`src/rtl/ysyx_22040895_csr_file.sv`:
```
// M-mode CSR file: CSRRW/RS/RC, trap entry and mret, trap vector. Reads are combinational, writes commit at posedge.
// Optional mcycle counter at 0xB00 is built when YSYX_22040895_CSR_MCYCLE_EN is defined.
module ysyx_22040895_csr_file #(
  parameter int              XLEN        = 64,
  parameter logic [XLEN-1:0] MTVEC_RESET = '0,
  parameter bit              VECTORED    = 1'b1
) (
  input  logic            clk,
  input  logic            rst,
  input  logic            csr_req_i,
  input  logic [1:0]      csr_op_i,
  input  logic [11:0]     csr_addr_i,
  input  logic [XLEN-1:0] csr_wdata_i,
  output logic [XLEN-1:0] csr_rdata_o,
  output logic            csr_illegal_o,
  input  logic            trap_i,
  input  logic [XLEN-1:0] trap_cause_i,
  input  logic [XLEN-1:0] trap_pc_i,
  input  logic            mret_i,
  output logic [XLEN-1:0] trap_vec_o,
  output logic [XLEN-1:0] mepc_o,
  output logic            mie_o
);

  localparam logic [11:0] ADDR_MSTATUS  = 12'h300;
  localparam logic [11:0] ADDR_MTVEC    = 12'h305;
  localparam logic [11:0] ADDR_MSCRATCH = 12'h340;
  localparam logic [11:0] ADDR_MEPC     = 12'h341;
  localparam logic [11:0] ADDR_MCAUSE   = 12'h342;
  localparam logic [1:0]  OP_RW         = 2'b01;
  localparam logic [1:0]  OP_RS         = 2'b10;
  localparam logic [1:0]  OP_RC         = 2'b11;

  // Field rules also apply to the reset value so reads never expose a reserved bit.
  localparam logic [XLEN-1:0] MTVEC_RST_VAL =
    {MTVEC_RESET[XLEN-1:2], 1'b0, (VECTORED ? MTVEC_RESET[0] : 1'b0)};

  logic            mie_q, mie_d;
  logic            mpie_q, mpie_d;
  logic [XLEN-1:0] mtvec_q, mtvec_d;
  logic [XLEN-1:0] mscratch_q, mscratch_d;
  logic [XLEN-1:0] mepc_q, mepc_d;
  logic [XLEN-1:0] mcause_q, mcause_d;

  logic [XLEN-1:0] mstatus_rd;
  logic [XLEN-1:0] old_val;
  logic [XLEN-1:0] new_val;
  logic [XLEN-1:0] tvec_base;
  logic            addr_hit;
  logic            wr_en;

`ifdef YSYX_22040895_CSR_MCYCLE_EN
  localparam logic [11:0]     ADDR_MCYCLE = 12'hB00;
  localparam logic [XLEN-1:0] CNT_ONE     = {{(XLEN-1){1'b0}}, 1'b1};
  logic [XLEN-1:0] mcycle_q, mcycle_d;
`endif

  // MPP is hardwired to machine mode; only MIE and MPIE hold state.
  always_comb begin
    mstatus_rd        = '0;
    mstatus_rd[12:11] = 2'b11;
    mstatus_rd[7]     = mpie_q;
    mstatus_rd[3]     = mie_q;
  end

  always_comb begin
    addr_hit = 1'b1;
    old_val  = '0;
    case (csr_addr_i)
      ADDR_MSTATUS:  old_val = mstatus_rd;
      ADDR_MTVEC:    old_val = mtvec_q;
      ADDR_MSCRATCH: old_val = mscratch_q;
      ADDR_MEPC:     old_val = mepc_q;
      ADDR_MCAUSE:   old_val = mcause_q;
`ifdef YSYX_22040895_CSR_MCYCLE_EN
      ADDR_MCYCLE:   old_val = mcycle_q;
`endif
      default:       addr_hit = 1'b0;
    endcase
  end

  assign csr_rdata_o   = (csr_req_i && addr_hit) ? old_val : '0;
  assign csr_illegal_o = csr_req_i && !addr_hit;

  always_comb begin
    case (csr_op_i)
      OP_RW:   new_val = csr_wdata_i;
      OP_RS:   new_val = old_val | csr_wdata_i;
      OP_RC:   new_val = old_val & ~csr_wdata_i;
      default: new_val = old_val;
    endcase
  end

  // Set/clear with a zero operand is a pure read; trap and mret squash the write.
  assign wr_en = csr_req_i && addr_hit && (csr_op_i != 2'b00)
              && ((csr_op_i == OP_RW) || (csr_wdata_i != '0))
              && !trap_i && !mret_i;

  always_comb begin
    mie_d      = mie_q;
    mpie_d     = mpie_q;
    mtvec_d    = mtvec_q;
    mscratch_d = mscratch_q;
    mepc_d     = mepc_q;
    mcause_d   = mcause_q;
    if (trap_i) begin
      mepc_d   = {trap_pc_i[XLEN-1:2], 2'b00};
      mcause_d = trap_cause_i;
      mpie_d   = mie_q;
      mie_d    = 1'b0;
    end else if (mret_i) begin
      mie_d  = mpie_q;
      mpie_d = 1'b1;
    end else if (wr_en) begin
      case (csr_addr_i)
        ADDR_MSTATUS: begin
          mie_d  = new_val[3];
          mpie_d = new_val[7];
        end
        ADDR_MTVEC:    mtvec_d    = {new_val[XLEN-1:2], 1'b0, (VECTORED ? new_val[0] : 1'b0)};
        ADDR_MSCRATCH: mscratch_d = new_val;
        ADDR_MEPC:     mepc_d     = {new_val[XLEN-1:2], 2'b00};
        ADDR_MCAUSE:   mcause_d   = new_val;
        default:       ;
      endcase
    end
  end

  always_ff @(posedge clk or posedge rst) begin
    if (rst) begin
      mie_q      <= 1'b0;
      mpie_q     <= 1'b0;
      mtvec_q    <= MTVEC_RST_VAL;
      mscratch_q <= '0;
      mepc_q     <= '0;
      mcause_q   <= '0;
    end else begin
      mie_q      <= mie_d;
      mpie_q     <= mpie_d;
      mtvec_q    <= mtvec_d;
      mscratch_q <= mscratch_d;
      mepc_q     <= mepc_d;
      mcause_q   <= mcause_d;
    end
  end

`ifdef YSYX_22040895_CSR_MCYCLE_EN
  // A committed write replaces that cycle's increment; counting resumes afterwards.
  always_comb begin
    mcycle_d = mcycle_q + CNT_ONE;
    if (wr_en && (csr_addr_i == ADDR_MCYCLE)) mcycle_d = new_val;
  end

  always_ff @(posedge clk or posedge rst) begin
    if (rst) mcycle_q <= '0;
    else     mcycle_q <= mcycle_d;
  end
`endif

  // Vectored mode applies only to interrupts; exceptions always land on the base.
  always_comb begin
    tvec_base  = {mtvec_q[XLEN-1:2], 2'b00};
    trap_vec_o = tvec_base;
    if (VECTORED && (mtvec_q[1:0] == 2'b01) && trap_cause_i[XLEN-1])
      trap_vec_o = tvec_base + {{(XLEN-8){1'b0}}, trap_cause_i[5:0], 2'b00};
  end

  assign mepc_o = mepc_q;
  assign mie_o  = mie_q;

endmodule

```
`config.mk`:
```
export PLATFORM = ihp-sg13g2
export DESIGN_NAME = ysyx_22040895_csr_file
export DESIGN_NICKNAME = d
export VERILOG_FILES = /design/src/rtl/ysyx_22040895_csr_file.sv
export SDC_FILE = /design/constraint.sdc
export NUM_CORES = 1
export LEC_CHECK = 0
export BUFFER_PORTS_ARGS = -buffer_cell sg13g2_buf_2
export CORE_ASPECT_RATIO = 1.5
export CORE_MARGIN = 25
export CORE_UTILIZATION = 56
export CTS_CLUSTER_DIAMETER = 100
export CTS_CLUSTER_SIZE = 8
export DETAILED_ROUTE_END_ITERATION = 12
export GPL_ROUTABILITY_DRIVEN = 0
export PLACE_DENSITY = 0.83
export REMOVE_ABC_BUFFERS = 1
export SYNTH_ARGS = -nofsm -noshare
export SYNTH_HDL_FRONTEND = slang
export SYNTH_SLANG_ARGS = --single-unit
export TNS_END_PERCENT = 50
```
`constraint.sdc`:
```
create_clock -name clk -period 8.23 [get_ports clk]
set_clock_uncertainty 0.2 [all_clocks]
set_input_delay 1.646 -clock clk [delete_from_list [all_inputs] [get_ports clk]]
set_output_delay 1.646 -clock clk [all_outputs]
set_load 0.05 [all_outputs]
```
==> flow_summary.rst, run 1 <==
.. list-table::
   :header-rows: 1

   * - Metric
     - Value
   * - Max Slew Vio Count
     - 0
   * - Count of nets left with antenna violations after detail routing
     - 0
   * - Standard cell core area
     - 0.05113 mm2
   * - Internal power consumption
     - 2476 uW
   * - Part of the Yosys area used for sequential elements
     - 43.06%
   * - Combined area of the multi-input logic cells
     - 0.01370 mm2
   * - IO Port Bufs
     - 398
   * - All-Layer GR Usage
     - 14.26%
   * - Latest clock arrival within the worst-skew pair
     - 0.30 ns
   * - Setup crit start
     - csr_addr_i[4]
   * - Nature of the critical path startpoint
     - input pin
   * - Post-Syn Instances
     - 1949
   * - Max-cap viol count
     - 0
   * - Grt ovf
     - 0
   * - Net count, final
     - 2564
   * - CTS clock-pin slew for the worst setup and hold paths
     - 0.03 ns
   * - Setup repair after global routing missed its margin
     - no
   * - Number of top-level design ports
     - 405
   * - Die extent in y
     - 328.8 um
   * - Routed wire per std cell
     - 36.75 um
   * - Switching share of power
     - 18.85%
   * - Status
     - finished clean
   * - Number of buffers added for setup after CTS
     - 0
   * - Peak VDD IR
     - 2.195 mV
   * - Pre-CTS WS
     - 2.357 ns
   * - Crit path arrival time
     - 4.11 ns
   * - Root Buffer Master
     - sg13g2_buf_8
   * - Final worst slack
     - 2.272 ns
   * - Post-DP HPWL
     - 71770 um
   * - Flop and latch count out of synthesis
     - 255
   * - Number of antenna violations at the first check in global routing
     - 0
   * - Total vias in the final route
     - 16.57k
   * - Site Rows
     - 73
   * - Number of CTS-inserted buffers
     - 41
   * - Number of hold-repair buffers added at the cts stage
     - 0
   * - Worst Path Max Fanout
     - 8
   * - Tap cell count
     - 0
   * - Worst setup endpoint
     - csr_rdata_o[33]
   * - Count of cell types in the netlist
     - 34
   * - Full die area
     - 0.07755 mm2
   * - Chip Width
     - 235.9 um
   * - Avg Cell Area, Syn
     - 14.89 um2
   * - Tightest Pin Transition
     - 0.9216 ns
   * - Total wire length
     - 86430 um
   * - Total count of hold-check failures in the final report
     - 0
   * - Total Negative Setup Slacks
     - 0 ns
   * - PostCTS Resize Cnt
     - 0
   * - Total power per unit cell area
     - 91.54 mW/mm2
   * - Utilization after layout
     - 65.24%
   * - Total Power Consumption
     - 3053 uW
   * - Worst min-delay path category
     - flip-flop to flip-flop
   * - DRT iter0 DRCs
     - 1511
   * - Pins over their fanout limit
     - 0
   * - Power dissipated by switching net loads
     - 575.6 uW
   * - Required time at the endpoint of the critical path
     - 6.38 ns
   * - Max transition margin
     - 63.24%
   * - Portion of total power attributed to combinational logic
     - 9.5%
   * - Diode insertion count for antenna repair
     - 0
   * - Cells taking the most area after synthesis
     - sg13g2_dfrbpq_1, sg13g2_o21ai_1, sg13g2_a22oi_1, sg13g2_nand2_1, sg13g2_nor2b_1
   * - Part of the total power dissipated in sequential elements
     - 57.4%
   * - Layout overhead on the synthesized area
     - 14.96%
   * - Final setup viols
     - 0
   * - Footprint of the flip-flops and latches
     - 0.01249 mm2
   * - Number of filler cells placed in the layout
     - 2575
   * - Number of warnings issued by yosys
     - 1
   * - Min Tclk post-route
     - 5.958 ns
   * - Drt pass-1 iters
     - 7
   * - Reg-to-reg critical path endpoint
     - mpie_q
   * - Global-route wire length before repair
     - 124000 um
   * - R2r worst-path depth
     - 7
   * - Synth area leader
     - sg13g2_dfrbpq_1
   * - Initial Utilization
     - 56.75%
   * - Maximum achievable frequency
     - 167.9 MHz
   * - R2R setup slack
     - 6.59 ns
   * - Synthesized area
     - 0.02902 mm2
   * - Clock net sink count
     - 255
   * - DRC
     - 0
   * - Clock power share
     - 33.1%
   * - CTS max path bufs
     - 3
   * - CP Capture Type
     - primary output
   * - Critical path type
     - input pin to primary output
   * - TritonCTS clock tree
     - built
   * - Detail-routed via count per cell
     - 7.047
   * - Share of post-route cells with drive strength above 1
     - 19.90%
   * - H-tree Lvls
     - 3
   * - Maximum number of pins on one net before global-route repair
     - 9
   * - Static power due to leakage
     - 1.322 uW
   * - Proportion of netlist area held by the largest area contributor
     - 43.06%
   * - Share of the cycle needed by the critical path after routing
     - 72.39%
   * - Via count of the first global-routing pass
     - 15.82k
   * - R2r startpoint
     - mpie_q
critical path, cell delays in order:
cell            delay [ns]
sg13g2_buf_2          0.07
sg13g2_nor3_1         0.24
sg13g2_nand3_1        0.31
sg13g2_nor4_1         0.80
sg13g2_buf_1          0.38
sg13g2_buf_1          0.22
sg13g2_a22oi_1        0.12
sg13g2_and2_1         0.10
sg13g2_nor2_1         0.06
sg13g2_buf_2          0.17
how the worst min path moves through the flow:
stage	startpoint	endpoint	slack [ns]	cells after the start
2_1_floorplan	mscratch_q[14]	mscratch_q[14]	0.06	2
3_3_place_gp	mscratch_q[23]	mscratch_q[23]	0.07	2
3_5_place_dp	mscratch_q[30]	mscratch_q[30]	0.07	2
4_1_cts	mscratch_q[30]	mscratch_q[30]	0.08	2
5_1_grt	mscratch_q[9]	mscratch_q[9]	0.1	2
6_report	mscratch_q[30]	mscratch_q[30]	0.08	2
stage by stage:
stage / instances / hold WS (ns) / area, um2
floorplan: 1683 / 0.06156 / 26410
global placement: 2310 / 0.07035 / 31690
detailed placement: 2310 / 0.07474 / 31690
CTS: 2352 / 0.08193 / 33360
global route: 2352 / 0.09679 / 33360
finish: 2352 / 0.08067 / 33360
synthesized netlist by cell type, drive strengths merged:
cell type  number
inv            35
buf           269
nand2b          7
and2           37
a221oi         58
mux2           12
nand3b          6
nand2         244
or4             1
a22oi         181
nor4           22
a21oi         103
o21ai         277
xnor2          63
tielo           1
nand3          46
and3           12
and4           10
xor2           30
nor2           83
or2             4
nor3           25
nand4          15
nor2b         126
dfrbpq        255
a21o           27
per-layer routing:
layer   routed length, um  global-route usage [%]  vias to the layer above
Metal1                  -                       -                     7802
Metal2              39040                   34.40                     7713
Metal3              37610                   21.81                     1035
Metal4               9362                   2.078                       24
Metal5                406                  0.1942                        -
logic make-up after synthesis:
family / Yosys count / share of synthesized area, %
flip-flops: 255 / 43.06
other: 1 / 0.02502
XOR/XNOR: 93 / 4.653
AO/OA/AOI/OAI: 646 / 22.76
multiplexers: 12 / 0.7506
AND/OR/NAND/NOR: 638 / 19.05
buffers and inverters: 304 / 9.707
placed cells by master (no fill, tap or decap):
cell type / instances
sg13g2_nor2_1: 82
sg13g2_buf_1: 228
sg13g2_a21o_1: 27
sg13g2_a21oi_2: 1
sg13g2_o21ai_1: 277
sg13g2_tielo: 4
sg13g2_or2_1: 4
sg13g2_a21oi_1: 102
sg13g2_buf_16: 32
sg13g2_or4_1: 1
sg13g2_nor2_2: 1
sg13g2_dfrbpq_1: 255
sg13g2_a221oi_1: 58
sg13g2_and2_1: 37
sg13g2_nand2_2: 17
sg13g2_nand3_1: 46
sg13g2_and3_1: 12
sg13g2_mux2_1: 12
sg13g2_nor4_2: 2
sg13g2_buf_2: 399
sg13g2_nor4_1: 20
sg13g2_and4_1: 10
sg13g2_inv_1: 36
sg13g2_nor3_2: 7
sg13g2_nor3_1: 18
sg13g2_nand4_1: 15
sg13g2_xor2_1: 30
sg13g2_nand3b_1: 6
sg13g2_nor2b_1: 126
sg13g2_nand2_1: 227
sg13g2_nand2b_1: 7
sg13g2_xnor2_1: 63
sg13g2_a22oi_1: 181
sg13g2_buf_8: 9
cell type report:
| cell class | count | share of cell area (%) |
|---|---|---|
| Clock inverter | 1 | 0.01632 |
| Timing Repair Buffer | 627 | 15.81 |
| Tie cell | 4 | 0.08703 |
| Clock buffer | 41 | 4.988 |
| Multi-Input combinational cell | 1389 | 41.07 |
| Sequential cell | 255 | 37.45 |
| Inverter | 35 | 0.5711 |
power groups by stage:
| stage | Combinational (uW) | Clock, uW | Sequential, uW |
|---|---|---|---|
| after floorplan | 114 | 0 | 1820 |
| after global placement | 277 | 0 | 1760 |
| after detailed placement | 285 | 0 | 1760 |
| after CTS | 287 | 1010 | 1750 |
| after global routing | 312 | 1050 | 1760 |
| final | 290 | 1010 | 1750 |
registers in the layout, indices dropped and copies added, names as in the netlist:
name and flops:
mscratch_q 64, mtvec_q 63, mie_o 1, mpie_q 1
mepc_o 62, mcause_q 64
Note: power is estimated with default switching activity, not from simulation.
==> run 2, diff against run 1 <==
- ABC_AREA: not set -> 1
- CORE_UTILIZATION: 56 -> 55
- PLACE_DENSITY: 0.83 -> 0.82
- clock period: 8.23 -> 5.5 ns (I/O delays scaled with it)
==> run 2 against run 1 <==
- clock power rose by 50%
- cell count up 3.5%
- sequential share of layout area is 0.59 points higher
- synthesized area is 3.8% lower
- design area is 1.5% lower
- global-route usage increased by 0.34 points
- sequential cell count is the same
- worst setup slack worse by 1.3 ns
- largest cell class unchanged
- utilization is 0.57 points higher
- critical endpoint is now csr_rdata_o[59]
- wire length increased by 1.3%
- power grew 49%
- synthesized cell count grew 0.82%
==> flow_summary.rst, run 2 <==
.. list-table::
   :header-rows: 1

   * - Metric
     - Value
   * - Layout Cells excl Fill
     - 2435
   * - Chip Width
     - 233.9 um
   * - Number of antenna violations at the first check in global routing
     - 0
   * - Full die area
     - 0.07623 mm2
   * - Final setup viols
     - 0
   * - Post-DP HPWL
     - 72110 um
   * - H-tree Lvls
     - 3
   * - Part of the Yosys area used for sequential elements
     - 44.78%
   * - Nature of the critical path startpoint
     - input pin
   * - Number of top-level design ports
     - 405
   * - Main flop type after synthesis
     - sg13g2_dfrbpq_1
   * - Site Rows
     - 72
   * - Max-cap viol count
     - 0
   * - Diode insertion count for antenna repair
     - 0
   * - Post-Syn Instances
     - 1965
   * - Share of post-route cells with drive strength above 1
     - 20.25%
   * - Utilization after layout
     - 65.81%
   * - Global-route wire length before repair
     - 125100 um
   * - CTS clock-pin slew for the worst setup and hold paths
     - 0.02 ns
   * - Most used standard cell by instance count after synthesis
     - sg13g2_nand2_1
   * - Proportion of netlist area held by the largest area contributor
     - 44.78%
   * - DR WL Metal3
     - 37290 um
   * - Routed wire per std cell
     - 35.96 um
   * - Crit path arrival time
     - 3.22 ns
   * - Tightest Pin Transition
     - 0.6535 ns
   * - Total vias in the final route
     - 17.18k
   * - Largest registers
     - mcause_q (64), mscratch_q (64), mtvec_q (63)
   * - Clock net sink count
     - 255
   * - Drt pass-1 iters
     - 5
   * - Required time at the endpoint of the critical path
     - 4.20 ns
   * - All-Layer GR Usage
     - 14.60%
   * - DRC
     - 0
   * - Die extent in y
     - 325.9 um
   * - DP Cell Count
     - 2393
   * - CP Capture Type
     - primary output
   * - Max Slew Vio Count
     - 0
   * - Peak VDD IR
     - 2.614 mV
   * - Synth area leader
     - sg13g2_dfrbpq_1
   * - Max transition margin
     - 73.94%
   * - Latest clock arrival within the worst-skew pair
     - 0.30 ns
   * - Total routed wire length on the Metal2 layer
     - 39350 um
   * - Total power per unit cell area
     - 138.9 mW/mm2
   * - Maximum number of pins on one net before global-route repair
     - 9
   * - Via count of the first global-routing pass
     - 15.93k
   * - Most common library cells after synthesis
     - sg13g2_nand2_1, sg13g2_dfrbpq_1, sg13g2_a22oi_1, sg13g2_a21oi_1, sg13g2_o21ai_1
   * - Footprint of the flip-flops and latches
     - 0.01249 mm2
   * - Standard cell core area
     - 0.04990 mm2
   * - Worst Path Max Fanout
     - 7
   * - Min Tclk post-route
     - 4.519 ns
   * - Initial Utilization
     - 55.92%
   * - Avg Cell Area, Syn
     - 14.20 um2
   * - Synthesized area
     - 0.02791 mm2
   * - Most frequent cells in the layout
     - sg13g2_buf_2, sg13g2_nand2_1, sg13g2_dfrbpq_1
   * - Flop and latch count out of synthesis
     - 255
   * - Grt ovf
     - 0
   * - Worst min-delay path category
     - flip-flop to flip-flop
   * - PostCTS Resize Cnt
     - 0
   * - Status
     - finished clean
   * - Layout overhead on the synthesized area
     - 17.69%
   * - Number of warnings issued by yosys
     - 1
   * - Cells taking the most area after synthesis
     - sg13g2_dfrbpq_1, sg13g2_a22oi_1, sg13g2_nand2_1, sg13g2_a21oi_1, sg13g2_o21ai_1
   * - Maximum achievable frequency
     - 221.3 MHz
   * - Total count of hold-check failures in the final report
     - 0
   * - Worst hold slack across all endpoints
     - 0.09183 ns
   * - Total wire length
     - 87560 um
   * - Count of nets left with antenna violations after detail routing
     - 0
   * - Root Buffer Master
     - sg13g2_buf_8
   * - Detail-routed via count per cell
     - 7.054
   * - IO Port Bufs
     - 398
   * - Pins over their fanout limit
     - 0
   * - Number of CTS-inserted buffers
     - 41
   * - Number of filler cells placed in the layout
     - 2573
   * - Number of hold-repair buffers added at the cts stage
     - 0
   * - Static power due to leakage
     - 1.254 uW
   * - Tap cell count
     - 0
   * - Count of cell types in the netlist
     - 33
   * - DRT iter0 DRCs
     - 1722
   * - Critical path type
     - input pin to primary output
   * - Net count, final
     - 2647
   * - Most common library cell in the layout ignoring fill and taps
     - sg13g2_buf_2
   * - CTS max path bufs
     - 3
   * - Setup repair after global routing missed its margin
     - no
   * - Number of buffers added for setup after CTS
     - 0
   * - TritonCTS clock tree
     - built
   * - Combined area of the multi-input logic cells
     - 0.01272 mm2
   * - Share of the cycle needed by the critical path after routing
     - 82.17%
   * - Metal4 Wirelength
     - 10690 um
## run 2: cell types whose count changed after synthesis, moves of 26 or more
cell	previous run	this run
sg13g2_nand2_1	227	321
sg13g2_o21ai_1	277	184
sg13g2_a22oi_1	181	242
sg13g2_xnor2_1	63	37
sg13g2_buf_1	137	102
sg13g2_a21o_1	27	0
sg13g2_and2_1	37	4
sg13g2_nor2b_1	126	15
sg13g2_inv_1	35	108
sg13g2_a221oi_1	58	2
sg13g2_a21oi_1	102	233
sg13g2_nor2_1	82	157
## run 2: final timing paths
check / cells past startpoint / slack, ns / startpoint / endpoint
max: 11 / 0.98 / csr_addr_i[10] / csr_rdata_o[59]
min: 2 / 0.09 / mscratch_q[54] / mscratch_q[54]
max reg2reg: 6 / 4.23 / mtvec_q[17] / mcause_q[17]
min reg2reg: 2 / 0.09 / mscratch_q[54] / mscratch_q[54]
max in group asynchronous: 7 / 2.80 / rst / mepc_o[44]
min in group asynchronous: 2 / 1.01 / rst / mscratch_q[41]
## run 2: kinds of logic (layout without fill, tap and decap cells)
logic type      after synthesis  count (layout)  synth area share, %
other cells                   1               4              0.02602
compound gates              667             667                23.39
xor+xnor                     54              54                2.810
buf+inv                     317             784                9.633
flops                       255             255                44.78
simple gates                671             671                19.36
## run 2: final cells by class
type / count / area share, %
Multi-Input combinational cell: 1392 / 38.73
Sequential cell: 255 / 38.04
Timing Repair Buffer: 624 / 16.02
Clock inverter: 1 / 0.01657
Inverter: 118 / 2.044
Clock buffer: 41 / 5.066
Tie cell: 4 / 0.08840
## run 2: routing by layer
layer | global-route usage (%) | part of all wire [%] | vias to the layer above
Metal4 | 2.388 | 12 | 28
Metal1 | - | - | 7909
Metal2 | 36.00 | 45 | 7990
Metal5 | 0 | 0.27 | -
Metal3 | 21.67 | 43 | 1249
## run 2: critical path, cell delays in order
cell and delay, ns:
sg13g2_buf_2 0.06, sg13g2_nor2_1 0.06, sg13g2_nand3_1 0.24, sg13g2_nor2_2 0.19, sg13g2_nand3_1 0.16, sg13g2_nor2_1 0.46, sg13g2_buf_1 0.30, sg13g2_buf_1 0.24
sg13g2_a22oi_1 0.14, sg13g2_a21oi_1 0.10, sg13g2_buf_2 0.17
## run 2: power by group
part           internal (uW)  total, uW  switching, uW
registers               2600       2640           42.1
clock network            965       1520            550
logic                    129        408            279
total                   3690       4560            871
## run 2: per-stage QoR
step | TNS [ns] | total power, uW | setup WS (ns) | instance area (um2)
after floorplan | -163.32 | 2892 | -1.300 | 25910
after global placement | 0 | 3043 | 1.134 | 31170
after detailed placement | 0 | 3055 | 1.075 | 31170
after CTS | 0 | 4549 | 1.071 | 32840
after global routing | 0 | 4657 | 0.8259 | 32840
final | 0 | 4562 | 0.9808 | 32840
==> run 3, diff against run 2 <==
- CORE_UTILIZATION: 55 -> 50
- PLACE_DENSITY: 0.82 -> 0.79
- clock period: 5.5 -> 3.7 ns (I/O delays scaled with it)
==> run 3 against run 2 <==
- register-to-register slack got worse by 1.8 ns
- sequential power rose by 48%
- global-route usage fell by 0.47 points
- largest cell class unchanged
- critical path type unchanged
- clock-buffer cell count did not move
- clock power rose by 62%
- critical path depth did not move
- non-clock buffer count rose by 32
- combinational power rose by 50%
- via count rose by 0.34%
- worst setup slack got worse by 0.82 ns
- utilization fell by 5.0 points
- first-iteration DRC count fell by 6.9%
==> flow_summary.rst, run 3 (synthesis results as in run 2) <==
.. list-table::
   :header-rows: 1

   * - Metric
     - Value
   * - Largest registers
     - mcause_q (64), mscratch_q (64), mtvec_q (63)
   * - Total vias in the final route
     - 17.24k
   * - Number of antenna violations at the first check in global routing
     - 0
   * - CTS clock-pin slew for the worst setup and hold paths
     - 0.02 ns
   * - DRC
     - 0
   * - Pins over their fanout limit
     - 0
   * - CTS max path bufs
     - 3
   * - Instance area at placement
     - 0.03162 mm2
   * - Die extent in y
     - 339.3 um
   * - Crit path arrival time
     - 2.59 ns
   * - Via count of the first global-routing pass
     - 16.23k
   * - Final setup viols
     - 0
   * - Maximum number of pins on one net before global-route repair
     - 9
   * - Worst min-delay path category
     - flip-flop to flip-flop
   * - Drt pass-1 iters
     - 5
   * - Status
     - finished clean
   * - Standard cell core area
     - 0.05516 mm2
   * - Nature of the critical path startpoint
     - input pin
   * - Full die area
     - 0.08242 mm2
   * - Grt ovf
     - 0
   * - Clock net sink count
     - 255
   * - Total Negative Setup Slacks
     - 0 ns
   * - Routed wire per std cell
     - 37.01 um
   * - Total wire length
     - 91310 um
   * - Share of post-route cells with drive strength above 1
     - 21.65%
   * - Chip Width
     - 242.9 um
   * - Max Slew Vio Count
     - 0
   * - All-Layer GR Usage
     - 14.13%
   * - Layout overhead on the synthesized area
     - 20.16%
   * - Finished Cell Area
     - 0.03353 mm2
   * - Maximum achievable frequency
     - 282.9 MHz
   * - Final worst slack
     - 0.1653 ns
   * - Net count, final
     - 2679
   * - Pre-CTS WS
     - 0.08541 ns
   * - Count of nets left with antenna violations after detail routing
     - 0
   * - Global-route wire length before repair
     - 130000 um
   * - Worst Path Max Fanout
     - 8
   * - Root Buffer Master
     - sg13g2_buf_16
   * - Tap cell count
     - 0
   * - Static power due to leakage
     - 1.550 uW
   * - IO Port Bufs
     - 398
   * - Most common library cell in the layout ignoring fill and taps
     - sg13g2_buf_2
   * - Latest clock arrival within the worst-skew pair
     - 0.26 ns
   * - Critical path type
     - input pin to primary output
   * - Peak VDD IR
     - 8.109 mV
   * - DRT iter0 DRCs
     - 1603
   * - Site Rows
     - 76
   * - Number of top-level design ports
     - 405
   * - Most frequent cells in the layout
     - sg13g2_buf_2, sg13g2_nand2_1, sg13g2_dfrbpq_1
   * - Total power per unit cell area
     - 209.1 mW/mm2
   * - H-tree Lvls
     - 3
   * - Post-DP HPWL
     - 74150 um
   * - Required time at the endpoint of the critical path
     - 2.76 ns
   * - Max transition margin
     - 55.95%
   * - Total count of hold-check failures in the final report
     - 0
   * - Tightest Pin Transition
     - 1.105 ns
   * - Share of the cycle needed by the critical path after routing
     - 95.53%
   * - Utilization after layout
     - 60.79%
   * - Setup repair after global routing missed its margin
     - yes
   * - CP Capture Type
     - primary output
   * - Diode insertion count for antenna repair
     - 0
   * - Initial Utilization
     - 50.59%
   * - Detail-routed via count per cell
     - 6.986
   * - Min Tclk post-route
     - 3.535 ns
   * - Max-cap viol count
     - 0
   * - TritonCTS clock tree
     - built
   * - Number of CTS-inserted buffers
     - 41
-- run 3: metrics by stage --
| stage | hold slack [ns] | cells | total power (uW) |
|---|---|---|---|
| floorplan | 0.06804 | 1769 | 4299 |
| global placement | 0.07727 | 2421 | 4533 |
| detailed placement | 0.08139 | 2421 | 4550 |
| CTS | 0.08885 | 2463 | 6983 |
| global route | 0.1012 | 2467 | 7159 |
| finish | 0.08666 | 2467 | 7010 |
-- run 3: final timing paths --
| path | slack [ns] | endpoint | cells past startpoint | start |
|---|---|---|---|---|
| max in group asynchronous | 1.61 | mscratch_q[57] | 6 | rst |
| min reg2reg | 0.09 | mscratch_q[48] | 2 | mscratch_q[48] |
| max | 0.17 | csr_rdata_o[62] | 11 | csr_addr_i[10] |
| min | 0.09 | mscratch_q[48] | 2 | mscratch_q[48] |
| min in group asynchronous | 0.53 | mscratch_q[32] | 2 | rst |
| max reg2reg | 2.41 | mcause_q[15] | 6 | mtvec_q[15] |
-- run 3: repair_timing --
item / 4_1_cts / 5_1_grt
resized for setup: 0 / 3
setup buffers: 0 / 4
hold buffers: 0 / 0
setup endpoints to repair: 0 / 14
-- run 3: power breakdown --
part / total (uW) / internal, uW / switching (uW)
Combinational: 613 / 195 / 418
Sequential: 3920 / 3860 / 65.2
Clock: 2470 / 1610 / 858
-- run 3: area by class of cell --
type / instances / area [um2]
tie: 4 / 29.03
clock buffer: 41 / 1860
fill: 2997 / 21630
sequential: 255 / 12490
timing repair buffer: 656 / 5753
inverter: 118 / 673.1
clock inverter: 1 / 5.443
multi-input combinational: 1392 / 12720
-- run 3: per-layer routing --
metal,part of all wire (%),routed length (um),vias to the layer above,GRT usage (%)
Metal5,0.14,128,-,0
Metal4,9.3,8490,23,1.510
Metal3,44,39930,1027,21.78
Metal2,47,42770,8190,34.55
Metal1,-,-,7995,-
-- run 3: worst max-delay path: stages --
cell and delay [ns]:
sg13g2_buf_2 0.06, sg13g2_nor2_1 0.06, sg13g2_nand3_1 0.23, sg13g2_nor3_1 0.23
sg13g2_nand3_1 0.20, sg13g2_nand4_1 0.10, sg13g2_nand2_2 0.24, sg13g2_buf_1 0.23
sg13g2_buf_1 0.19, sg13g2_a21oi_1 0.12, sg13g2_buf_2 0.18
